## src/rtl/gpo.sv

```systemverilog
// rtl/gpo.sv - CSR-mapped general-purpose outputs with optional one-shot pulses
// Pulse function (PULSE/PLEN registers, prescaler, counters) present when GPO_PULSE_EN is defined.
module gpo #(
  parameter logic [4:0]  BASE_ADDR   = 5'd0,
  parameter int          NUM_GPIOS   = 8,
  parameter logic [7:0]  RESET_VALUE = 8'h00,
  parameter logic [15:0] PRESCALE    = 16'd1000
) (
  input  logic                 clk,
  input  logic                 rst,
  input  logic [4:0]           csr_a,
  input  logic [7:0]           csr_di,
  input  logic                 csr_we,
  output logic [7:0]           csr_do,
  output logic [NUM_GPIOS-1:0] out
);

  localparam logic [4:0] ADDR_OUT = BASE_ADDR;

  logic [NUM_GPIOS-1:0] out_reg;
  logic [NUM_GPIOS-1:0] out_reg_next;
  logic [NUM_GPIOS-1:0] busy;
  logic [NUM_GPIOS-1:0] busy_next;
  logic                 wr_out;

  assign wr_out = csr_we && (csr_a == ADDR_OUT);

  always_comb begin
    out_reg_next = out_reg;
    if (wr_out) out_reg_next = csr_di[NUM_GPIOS-1:0];
  end

`ifdef GPO_PULSE_EN
  localparam logic [4:0] ADDR_PULSE = BASE_ADDR + 5'd1;
  localparam logic [4:0] ADDR_PLEN  = BASE_ADDR + 5'd2;

  logic [15:0]          pre_cnt;
  logic                 tick;
  logic [7:0]           plen;
  logic [7:0]           cnt      [NUM_GPIOS];
  logic [7:0]           cnt_next [NUM_GPIOS];
  logic [NUM_GPIOS-1:0] trig;

  assign tick = (pre_cnt == PRESCALE - 16'd1);

  // A trigger load takes priority over a tick decrement in the same cycle.
  always_comb begin
    trig      = '0;
    busy      = '0;
    busy_next = '0;
    for (int n = 0; n < NUM_GPIOS; n++) begin
      trig[n] = csr_we && (csr_a == ADDR_PULSE) && csr_di[n] && (plen != 8'd0);
      busy[n] = (cnt[n] != 8'd0);
      if (trig[n])
        cnt_next[n] = plen;
      else if (tick && busy[n])
        cnt_next[n] = cnt[n] - 8'd1;
      else
        cnt_next[n] = cnt[n];
      busy_next[n] = (cnt_next[n] != 8'd0);
    end
  end

  always_ff @(posedge clk) begin
    if (rst) begin
      pre_cnt <= '0;
      plen    <= 8'd10;
      for (int n = 0; n < NUM_GPIOS; n++) cnt[n] <= 8'd0;
    end else begin
      pre_cnt <= tick ? 16'd0 : pre_cnt + 16'd1;
      if (csr_we && (csr_a == ADDR_PLEN)) plen <= csr_di;
      for (int n = 0; n < NUM_GPIOS; n++) cnt[n] <= cnt_next[n];
    end
  end

  always_comb begin
    csr_do = 8'h00;
    if (csr_a == ADDR_OUT)
      csr_do = 8'(out_reg);
    else if (csr_a == ADDR_PULSE)
      csr_do = 8'(busy);
    else if (csr_a == ADDR_PLEN)
      csr_do = plen;
  end
`else
  assign busy      = '0;
  assign busy_next = '0;

  always_comb begin
    csr_do = 8'h00;
    if (csr_a == ADDR_OUT) csr_do = 8'(out_reg);
  end
`endif

  // out is computed from next-state values so writes and pulse edges show at the sampling edge.
  always_ff @(posedge clk) begin
    if (rst) begin
      out_reg <= RESET_VALUE[NUM_GPIOS-1:0];
      out     <= RESET_VALUE[NUM_GPIOS-1:0];
    end else begin
      out_reg <= out_reg_next;
      out     <= out_reg_next ^ busy_next;
    end
  end

endmodule

```

## config.mk

```make
export PLATFORM = ihp-sg13g2
export DESIGN_NAME = gpo
export DESIGN_NICKNAME = d
export VERILOG_FILES = /design/src/rtl/gpo.sv
export SDC_FILE = /design/constraint.sdc
export NUM_CORES = 1
export LEC_CHECK = 0
export BUFFER_PORTS_ARGS = -buffer_cell sg13g2_buf_1
export CORE_AREA = 20 20 83 86
export DETAILED_ROUTE_END_ITERATION = 12
export DIE_AREA = 0 0 103 106
export HOLD_SLACK_MARGIN = 0.06
export SYNTH_ARGS = -nofsm -noshare
export SYNTH_HDL_FRONTEND = slang
export SYNTH_SLANG_ARGS = --single-unit
```

## constraint.sdc

```tcl
create_clock -name clk -period 2.39 [get_ports clk]
set_input_delay 0.5975 -clock clk [delete_from_list [all_inputs] [get_ports clk]]
set_output_delay 0.5975 -clock clk [all_outputs]
set_load 0.005 [all_outputs]
```

Word-level counts from Yosys, hierarchy flattened
Cells that the tools add are included.
Cells by class
  div/mod/pow operators: 0
  $mul: 0
  add/subtract/negate cells: 0
  shifts and indexed selects: 0
  mux-type cells: 1
  reduce and logical (&&, ||, !) cells: 2
  equal/unequal tests: 0
  bitwise gates (word level): 0
  order comparisons: 0
Operators by type and width (number)
  $mux 8: 1
  $logic_not 5->1: 1
  $logic_and 1x1->1: 1
Storage, ports and cells
  RAM bits: 0
  register bits after elaboration: 8
  memories: 0
  bits in read-only memories: 0
  bits in latches: 0
  bits of input ports: 16
  logic and storage cells: 4

Logic depth before layout (Yosys ltp)
Gate-level depths: netlist of the first run.
  depth after elaboration: 2
  gate-level depth with buffers: 3
  depth with buffers taken out: 3

Least setup slack after synthesis of the first run
OpenSTA, ideal clock, no wires.
  path kind: input-to-output
  from: input port csr_a[4]
  to: output port csr_do[0]
  path slack: 0.596 ns
  data required time: 1.793 ns
  stages on the path: 3
  arrival: 1.197 ns
  path buffers: 0
  path through: or2_1 > nor4_1 > and2_1
On the way
  word-level cells in the longest chain between the ends: 2
Ends and longest elaborated chain
  start: declaration: line 11  | input logic [4:0] csr_a,
  $logic_not 5->1: line 91  | if (csr_a == ADDR_OUT) csr_do = 8'(out_reg);
  $mux 8: line 91
  end: declaration: line 14  | output logic [7:0] csr_do,
Every way passes these cells.

Worst setup path after layout of the first run
  from: input port csr_a[4]
  to: output port csr_do[7]
Same word-level chain as after synthesis.

==> results.py, run 1 <==
metrics = {
    "run_status": {
        "status": "complete, no violations",
    },
    "timing": {
        "period_share_pct": 77.9,
        "max_freq_ghz": 0.537,
        "fin_crit_ns": 1.86,
        "tightest_slew_ns": 0.487,
        "maxSlewHeadroom_pct": 80.6,
        "setup-tns-final_ns": 0,
        "finalHoldViolations": 0,
        "drv_slew": 0,
        "finalSetupViolations": 0,
        "final.setup_skew_ns": 0,
        "rsz0062_at_grt": "false",
        "drv_fanout": 0,
    },
    "placement": {
        "placedCellCount": 86,
        "io_buffers": 31,
        "gp_congestion": 0.494,
    },
    "power_and_ir_drop": {
        "switchingPower_w": 0.0000351,
        "p_int_w": 0.000216,
        "leakagePower_nw": 165,
        "irDropWorstVdd_v": 0.000693,
        "switching_share_pct": 14.0,
        "powerDensity_nw_per_um2": 221,
        "p_seq_share_pct": 72.5,
        "power.clock.fraction_pct": 20.5,
        "pwr-share-comb_pct": 7.0,
    },
    "route": {
        "drc": 0,
        "antenna_left": 0,
        "wl_per_cell_um": 21.9,
        "wl_metal3_um": 901,
        "routed-via-count": 396,
        "metal4_length_um": 0,
        "avgViaCountPerCell": 4.45,
        "drt-metal2-wl_mm": 1.05,
        "finalWirelength_mm": 1.95,
        "drtIter0Drc": 8,
        "first_pass_iters": 2,
    },
    "die": {
        "die_area_um2": 10900,
        "taps": 0,
        "ios": 32,
        "die_w_um": 103,
        "start_util_pct": 21.7,
        "rows": 16,
        "die_height_um": 106,
        "core-area_um2": 3770,
    },
    "clock_network": {
        "clockRootBuffer": "buf_2",
        "htree_levels": 1,
        "numCtsBuffers": 3,
        "clock_latency_ns": 0.15,
        "ctsResizeCount": 0,
        "ctsLongestPathBuffers": 2,
        "cts.hold.buffers_added": 0,
        "clk_pin_slew_ns": 0.05,
        "cts_setup_buffers": 0,
        "cts_sinks": 8,
        "cts_tree": "built",
    },
    "final_layout": {
        "drive_above_1_share_pct": 4.49,
        "final_common_cell": "buf_1",
        "num_antenna_cells": 0,
        "finalNetCount": 107,
        "finalNonFillerCells": 89,
        "final_cell_mix": "buf_1 (34), nor2b_1 (16)",
        "largest_register_ffs": 8,
        "syn_to_final_growth_pct": 38.7,
    },
    "critical_path": {
        "path_class": "in2out",
        "max_stage_delay_ns": 0.18,
        "cp_data_arrival_time_ns": 1.26,
        "r2r_slack_ns": 1.87,
        "start_kind": "primary input",
        "worstSetupEndpoint": "csr_do[7]",
        "r2r-end": "out_reg[3]",
        "worst-path-buf-inv": 3,
        "crit_slowest_cell": "buf_1",
        "worst-path-max-fanout": 8,
        "endpoint_kind": "primary output",
        "r2r-start": "out_reg[3]",
        "path_depth": 6,
        "r2r_cells": 2,
        "critPathMostFrequentCell": "buf_1",
        "startpoint": "csr_a[4]",
        "crit_required_ns": 1.79,
        "cp_top_family": "simple AND/OR/NAND/NOR gates",
        "path_cells": "buf_1 -> or2_1 -> nor4_1 -> buf_1 -> and2_1 -> buf_1",
    },
    "hold_path": {
        "hold_path_class": "reg2reg",
    },
    "global_routing": {
        "overflow": 0,
        "antenna_found_initial": 0,
        "grt_pass1_vias": 487,
        "track_usage_pct": 2.76,
        "grt_pass1_wl_mm": 3.18,
        "grt_max_degree": 9,
    },
    "yosys": {
        "synth_cells": 46,
        "synth_cell_types": 10,
        "ys_top_cells_by_area": "dfrbpq_1 (48%), mux2_1 (18%), nor2b_1 (18%), and2_1 (8.8%), nor4_2 (2.7%)",
        "synth_top_area_share_pct": 47.8,
        "synth_area_um2": 820,
        "synth_area_leader_cell": "dfrbpq_1",
        "yosysSeqAreaShare_pct": 47.8,
        "yosysWarnings": 1,
        "ys_ff_latch": 8,
        "avgSynthCellArea_um2": 17.8,
    },
    "flow_run": {
        "drv_cap": 0,
    },
}
## metal layers
metal   share of wire (%)  GRT usage (%)  up-vias
Metal5                  0              0        -
Metal4                  0              0        0
Metal3                 46           4.58        0
Metal2                 54           6.80      161
Metal1                  -              -      235
## cell usage after synthesis
cell type,count
nand2b_1,1
mux2_1,8
nor4_2,1
tiehi,1
and2_1,8
buf_1,1
or2_1,1
nor4_1,1
nor2b_1,16
dfrbpq_1,8
## power by group through the flow
stage | logic (W) | registers, W | clock network [W]
6_report | 0.0000176 | 0.000182 | 0.0000514
3_3_place_gp | 0.0000171 | 0.000184 | 0
4_1_cts | 0.0000176 | 0.000182 | 0.0000548
3_5_place_dp | 0.0000175 | 0.000185 | 0
2_1_floorplan | 0.00000889 | 0.000184 | 0
5_1_grt | 0.0000203 | 0.000182 | 0.0000591
## cells by family (layout without fill, tap and decap cells)
kind of cell / Yosys count / in the layout / synth area share, %
buf+inv: 1 / 37 / 0.885
other cells: 1 / 8 / 0.885
flops: 8 / 8 / 47.8
simple gates: 28 / 28 / 32.7
mux: 8 / 8 / 17.7
## metrics by stage
stage / utilization (%) / hold WS (ns) / setup WS (ns) / power [W] / area (µm²)
6_report: 30.1 / 0.395 / 0.529 / 0.000251 / 1140
5_1_grt: 30.1 / 0.413 / 0.432 / 0.000261 / 1140
4_1_cts: 30.1 / 0.400 / 0.513 / 0.000254 / 1140
3_5_place_dp: 29.4 / 0.384 / 0.513 / 0.000202 / 1110
3_3_place_gp: 29.4 / 0.380 / 0.542 / 0.000202 / 1110
2_1_floorplan: - / 0.375 / 0.596 / 0.000193 / 871
## how the worst min path moves through the flow
stage	slack, ns	to	cells past startpoint	startpoint
4_1_cts	0.40	out_reg[0]	2	out_reg[0]
2_1_floorplan	0.38	out_reg[0]	2	out_reg[0]
3_3_place_gp	0.38	out_reg[5]	2	out_reg[5]
3_5_place_dp	0.38	out_reg[0]	2	out_reg[0]
5_1_grt	0.41	out_reg[5]	2	out_reg[5]
6_report	0.40	out_reg[0]	2	out_reg[0]
## worst reg2reg max path, delay by kind of cell, from the launching register on
kind / cells / stage delay [ns]
simple gates: 1 / 0.11
flops: 1 / 0.20
mux: 1 / 0.10
## final cells by class
type                            count  area (µm²)
Clock buffer                        3        27.2
Multi-Input combinational cell     36         414
Timing Repair Buffer               34         247
Fill cell                         276        2640
Sequential cell                     8         392
Tie cell                            8        58.1
Note: power is estimated with default switching activity, not from simulation.
==> inputs of run 2 (changes only) <==
Clock period 2.39 ns to 1.95 ns, I/O delays scaled along.
==> run 2 against run 1 <==
  * Clock power rose by 23%
  * Non-clock buffer count is 1 higher
  * Die area unchanged
  * Largest power group unchanged
  * Largest cell class unchanged
  * Combinational power up 24%
  * Routed wire length grew 5.9%
  * Critical endpoint unchanged
  * Worst setup slack got worse by 0.23 ns
  * Sequential share of layout area is 0.22 points lower
==> results.py, run 2 (synthesized netlist as in run 1, its figures left out) <==
metrics = {
    "global_routing": {
        "antenna_found_initial": 0,
        "grt_pass1_wl_mm": 3.36,
        "overflow": 0,
        "grt_max_degree": 9,
        "grt_pass1_vias": 511,
        "track_usage_pct": 2.90,
    },
    "final_layout": {
        "finalNetCount": 108,
        "final_common_cell": "buf_1",
        "drive_above_1_share_pct": 4.44,
        "largest_register_ffs": 8,
        "fin_area_um2": 1140,
        "final_cell_mix": "buf_1 (35), nor2b_1 (16)",
        "fin_util_pct": 30.3,
        "num_antenna_cells": 0,
        "syn_to_final_growth_pct": 39.6,
    },
    "placement": {
        "gp_congestion": 0.494,
        "io_buffers": 31,
        "post-place-ws_ns": 0.287,
        "placed_area_um2": 1120,
        "place_hpwl_mm": 1.81,
    },
    "die": {
        "core-area_um2": 3770,
        "ios": 32,
        "die_area_um2": 10900,
        "rows": 16,
        "taps": 0,
        "die_w_um": 103,
        "die_height_um": 106,
        "start_util_pct": 21.7,
    },
    "clock_network": {
        "numCtsBuffers": 3,
        "clock_latency_ns": 0.15,
        "ctsResizeCount": 0,
        "htree_levels": 1,
        "clk_pin_slew_ns": 0.05,
        "clockRootBuffer": "buf_2",
        "cts_tree": "built",
        "cts_sinks": 8,
        "cts.hold.buffers_added": 0,
        "cts_setup_buffers": 0,
        "ctsLongestPathBuffers": 2,
    },
    "route": {
        "drc": 0,
        "drtIter0Drc": 21,
        "wl_metal3_um": 915,
        "antenna_left": 0,
        "wl_per_cell_um": 23.0,
        "routed-via-count": 415,
        "avgViaCountPerCell": 4.61,
        "drt-metal2-wl_mm": 1.14,
        "metal4_length_um": 14,
        "finalWirelength_mm": 2.07,
        "first_pass_iters": 4,
    },
    "power_and_ir_drop": {
        "switching_share_pct": 14.2,
        "irDropWorstVdd_v": 0.000682,
        "switchingPower_w": 0.0000437,
        "powerDensity_nw_per_um2": 269,
        "power.clock.fraction_pct": 20.5,
        "p_int_w": 0.000264,
        "p_seq_share_pct": 72.4,
        "pwr-share-comb_pct": 7.1,
        "p_total_w": 0.000308,
        "leakagePower_nw": 163,
    },
    "hold_path": {
        "min_to": "out_reg[0]",
        "worstHoldStart": "out_reg[0]",
        "hold_path_class": "reg2reg",
        "worstHoldPathCells": 2,
    },
    "timing": {
        "finalSetupViolations": 0,
        "period_share_pct": 84.4,
        "max_freq_ghz": 0.607,
        "final.setup_skew_ns": 0,
        "fin_crit_ns": 1.65,
        "tightest_slew_ns": 0.224,
        "setup-tns-final_ns": 0,
        "rsz0062_at_grt": "false",
        "drv_slew": 0,
        "drv_fanout": 0,
        "worst_slack_ns": 0.303,
        "finalHoldViolations": 0,
        "maxSlewHeadroom_pct": 91.1,
    },
    "run_status": {
        "status": "complete, no violations",
    },
    "critical_path": {
        "crit_required_ns": 1.46,
        "worst-path-max-fanout": 8,
        "r2r-start": "out_reg[3]",
        "path_class": "in2out",
        "endpoint_kind": "primary output",
        "cp_data_arrival_time_ns": 1.16,
        "start_kind": "primary input",
        "r2r_slack_ns": 1.43,
        "r2r_cells": 2,
        "r2r-end": "out_reg[3]",
    },
    "flow_run": {
        "drv_cap": 0,
    },
}
## run 2: critical path: stages
cell    delay, ns
buf_1        0.05
or2_1        0.12
nor4_1       0.11
buf_1        0.18
and2_1       0.12
buf_1        0.08
## run 2: stage by stage
stage               cells  hold slack, ns
floorplan              53           0.375
global placement       87           0.380
detailed placement     87           0.384
CTS                    90           0.399
global route           90           0.416
finish                 90           0.396
## run 2: final cells by class
class / count / area, µm²
clock buffer: 3 / 27.2
fill: 276 / 2630
multi-input combinational: 36 / 414
sequential: 8 / 392
tie: 8 / 58.1
timing repair buffer: 35 / 254
## run 2: power by group through the flow
stage	logic (W)	registers [W]	clock network [W]
2_1_floorplan	0.0000109	0.000226	0
3_3_place_gp	0.0000209	0.000226	0
3_5_place_dp	0.0000217	0.000226	0
4_1_cts	0.0000219	0.000223	0.0000672
5_1_grt	0.0000248	0.000222	0.0000725
6_report	0.0000219	0.000223	0.0000632
## run 2: per-layer routing
metal	vias to the layer above	part of all wire, %	GRT usage [%]
Metal1	237	-	-
Metal2	173	55	7.49
Metal3	5	44	4.54
Metal4	0	0.68	0
Metal5	-	0	0
## run 2: worst max-delay path by stage
stage,startpoint,end,slack (ns),cells after the start
finish,csr_a[4],csr_do[7],0.30,6
floorplan,csr_a[4],csr_do[0],0.38,3
global placement,csr_a[4],csr_do[1],0.32,6
global route,csr_a[4],csr_do[7],0.18,6
CTS,csr_a[4],csr_do[7],0.29,6
detailed placement,csr_a[4],csr_do[7],0.29,6
==> inputs of run 3 (changes only) <==
Settings changed: ABC_AREA set to 1.
Clock period 1.95 ns to 1.45 ns, I/O delays scaled along.
==> run 3 against run 2 <==
  * Highest routed layer unchanged
  * Critical endpoint is now csr_do[6]
  * Largest cell class unchanged
  * Count of clock-buffer cells in the layout unchanged
  * Utilization is 2.2 points higher
  * Area after synthesis is 13% higher
==> results.py, run 3 <==
metrics = {
    "run_status": {
        "status": "complete, no violations",
    },
    "clock_network": {
        "clockRootBuffer": "buf_2",
        "cts_setup_buffers": 0,
        "clk_pin_slew_ns": 0.05,
        "cts.hold.buffers_added": 0,
        "cts_tree": "built",
        "htree_levels": 1,
        "ctsLongestPathBuffers": 2,
        "numCtsBuffers": 3,
        "clock_latency_ns": 0.15,
        "cts_sinks": 8,
        "ctsResizeCount": 0,
    },
    "final_layout": {
        "num_antenna_cells": 0,
        "syn_to_final_growth_pct": 32.8,
        "multiInputGateArea_um2": 410,
        "finalNetCount": 132,
        "largest_register_ffs": 8,
        "regArea_um2": 392,
        "final_cell_mix": "buf_1 (34), inv_1 (17), nand2_1 (16)",
        "final_common_cell": "buf_1",
        "fillers": 281,
        "fin_util_pct": 32.5,
        "drive_above_1_share_pct": 12.3,
        "fin_area_um2": 1230,
    },
    "yosys": {
        "synth.most_common_cell": "inv_1",
        "synth_area_um2": 924,
        "yosysSeqAreaShare_pct": 42.4,
        "synth_top_area_share_pct": 42.4,
        "ys_ff_latch": 8,
        "synth_cells": 72,
        "synth_common_cells": "inv_1 (17), nand2_1 (16)",
        "dominantRegCellSynth": "dfrbpq_1",
        "avgSynthCellArea_um2": 12.8,
        "yosysWarnings": 1,
        "synth_cell_types": 13,
        "synth_area_leader_cell": "dfrbpq_1",
        "ys_top_cells_by_area": "dfrbpq_1 (42%), nand2_1 (13%), nor2b_2 (11%), inv_1 (10%), nand4_1 (9.4%)",
    },
    "route": {
        "drtIter0Drc": 61,
        "antenna_left": 0,
        "drc": 0,
        "routed-via-count": 522,
        "first_pass_iters": 4,
        "finalWirelength_mm": 2.30,
        "avgViaCountPerCell": 4.58,
        "wl_per_cell_um": 20.1,
    },
    "die": {
        "die_height_um": 106,
        "die_area_um2": 10900,
        "taps": 0,
        "rows": 16,
        "start_util_pct": 24.5,
        "core-area_um2": 3770,
        "die_w_um": 103,
        "ios": 32,
    },
    "timing": {
        "tightest_slew_ns": 0.319,
        "fin_crit_ns": 1.25,
        "max_freq_ghz": 0.803,
        "finalSetupViolations": 0,
        "final.setup_skew_ns": 0,
        "setup-tns-final_ns": 0,
        "worst_slack_ns": 0.205,
        "period_share_pct": 85.9,
        "rsz0062_at_grt": "false",
        "maxSlewHeadroom_pct": 87.3,
        "hold_slack_ns": 0.380,
        "drv_slew": 0,
        "drv_fanout": 0,
        "finalHoldViolations": 0,
    },
    "critical_path": {
        "endpoint_kind": "primary output",
        "start_kind": "primary input",
        "r2r-start": "out_reg[3]",
        "r2r_slack_ns": 0.95,
        "path_class": "in2out",
        "cp_data_arrival_time_ns": 0.88,
        "startpoint": "csr_a[1]",
        "worst-path-max-fanout": 8,
        "crit_required_ns": 1.09,
    },
    "global_routing": {
        "grt_pass1_vias": 591,
        "track_usage_pct": 3.21,
        "antenna_found_initial": 0,
        "grt_pass1_wl_mm": 3.70,
        "grt_max_degree": 9,
        "overflow": 0,
    },
    "power_and_ir_drop": {
        "powerDensity_nw_per_um2": 350,
        "leakagePower_nw": 159,
        "irDropWorstVdd_v": 0.00283,
    },
    "flow_run": {
        "drv_cap": 0,
    },
    "placement": {
        "io_buffers": 31,
        "gp_congestion": 0.571,
        "post-place-ws_ns": 0.177,
        "placed_area_um2": 1200,
        "place_hpwl_mm": 1.94,
    },
    "hold_path": {
        "worstHoldStart": "out_reg[0]",
        "hold_path_class": "reg2reg",
    },
}
[run 3: cell types whose count changed in the layout (fill, tap and decap cells not counted), sizes merged, moves of 2 or more]
cell / delta
inv: +17
nor2b: -8
nor4: -2
nand4: +8
nor2: +9
mux2: -8
nand2: +17
and2: -8
[run 3: through the flow]
| stage | cells | total power (W) |
|---|---|---|
| floorplan | 79 | 0.000328 |
| global placement | 111 | 0.000343 |
| detailed placement | 111 | 0.000344 |
| CTS | 114 | 0.000434 |
| global route | 114 | 0.000451 |
| finish | 114 | 0.000429 |
[run 3: power by group]
part	total (W)	internal, W	switching (W)
clock	0.0000891	0.0000409	0.0000480
combinational	0.0000382	0.0000158	0.0000224
sequential	0.000301	0.000301	0.000000689
total	0.000429	0.000357	0.0000711
[run 3: cells by family after synthesis]
logic type             after synthesis  synth area share, %
AND/OR/NAND/NOR                     44                 44.4
buffers and inverters               19                 12.4
flip-flops                           8                 42.4
other                                1                0.786
[run 3: critical path: stages]
cell and delay, ns:
buf_1 0.06, nor3_2 0.13, nand2_2 0.15, nor2_1 0.08, buf_1 0.09
[run 3: final timing paths]
kind                                   end  cells past startpoint
worst max-delay path             csr_do[6]                      5
worst max register to register  out_reg[3]                      3
worst min-delay path            out_reg[0]                      3
worst min register to register  out_reg[0]                      3
[run 3: metal layers]
layer	global-route usage, %	routed length [µm]	vias up
Metal1	-	-	299
Metal5	0	0	-
Metal3	5.40	1130	5
Metal4	0	24	0
Metal2	7.77	1140	218
[run 3: layout make-up]
| class | count | area share (%) |
|---|---|---|
| tie cells | 8 | 4.73 |
| repair buffers | 34 | 20.1 |
| flip-flops and latches | 8 | 32.0 |
| inverters | 17 | 7.54 |
| multi-input cells | 44 | 33.4 |
| clock buffers | 3 | 2.22 |
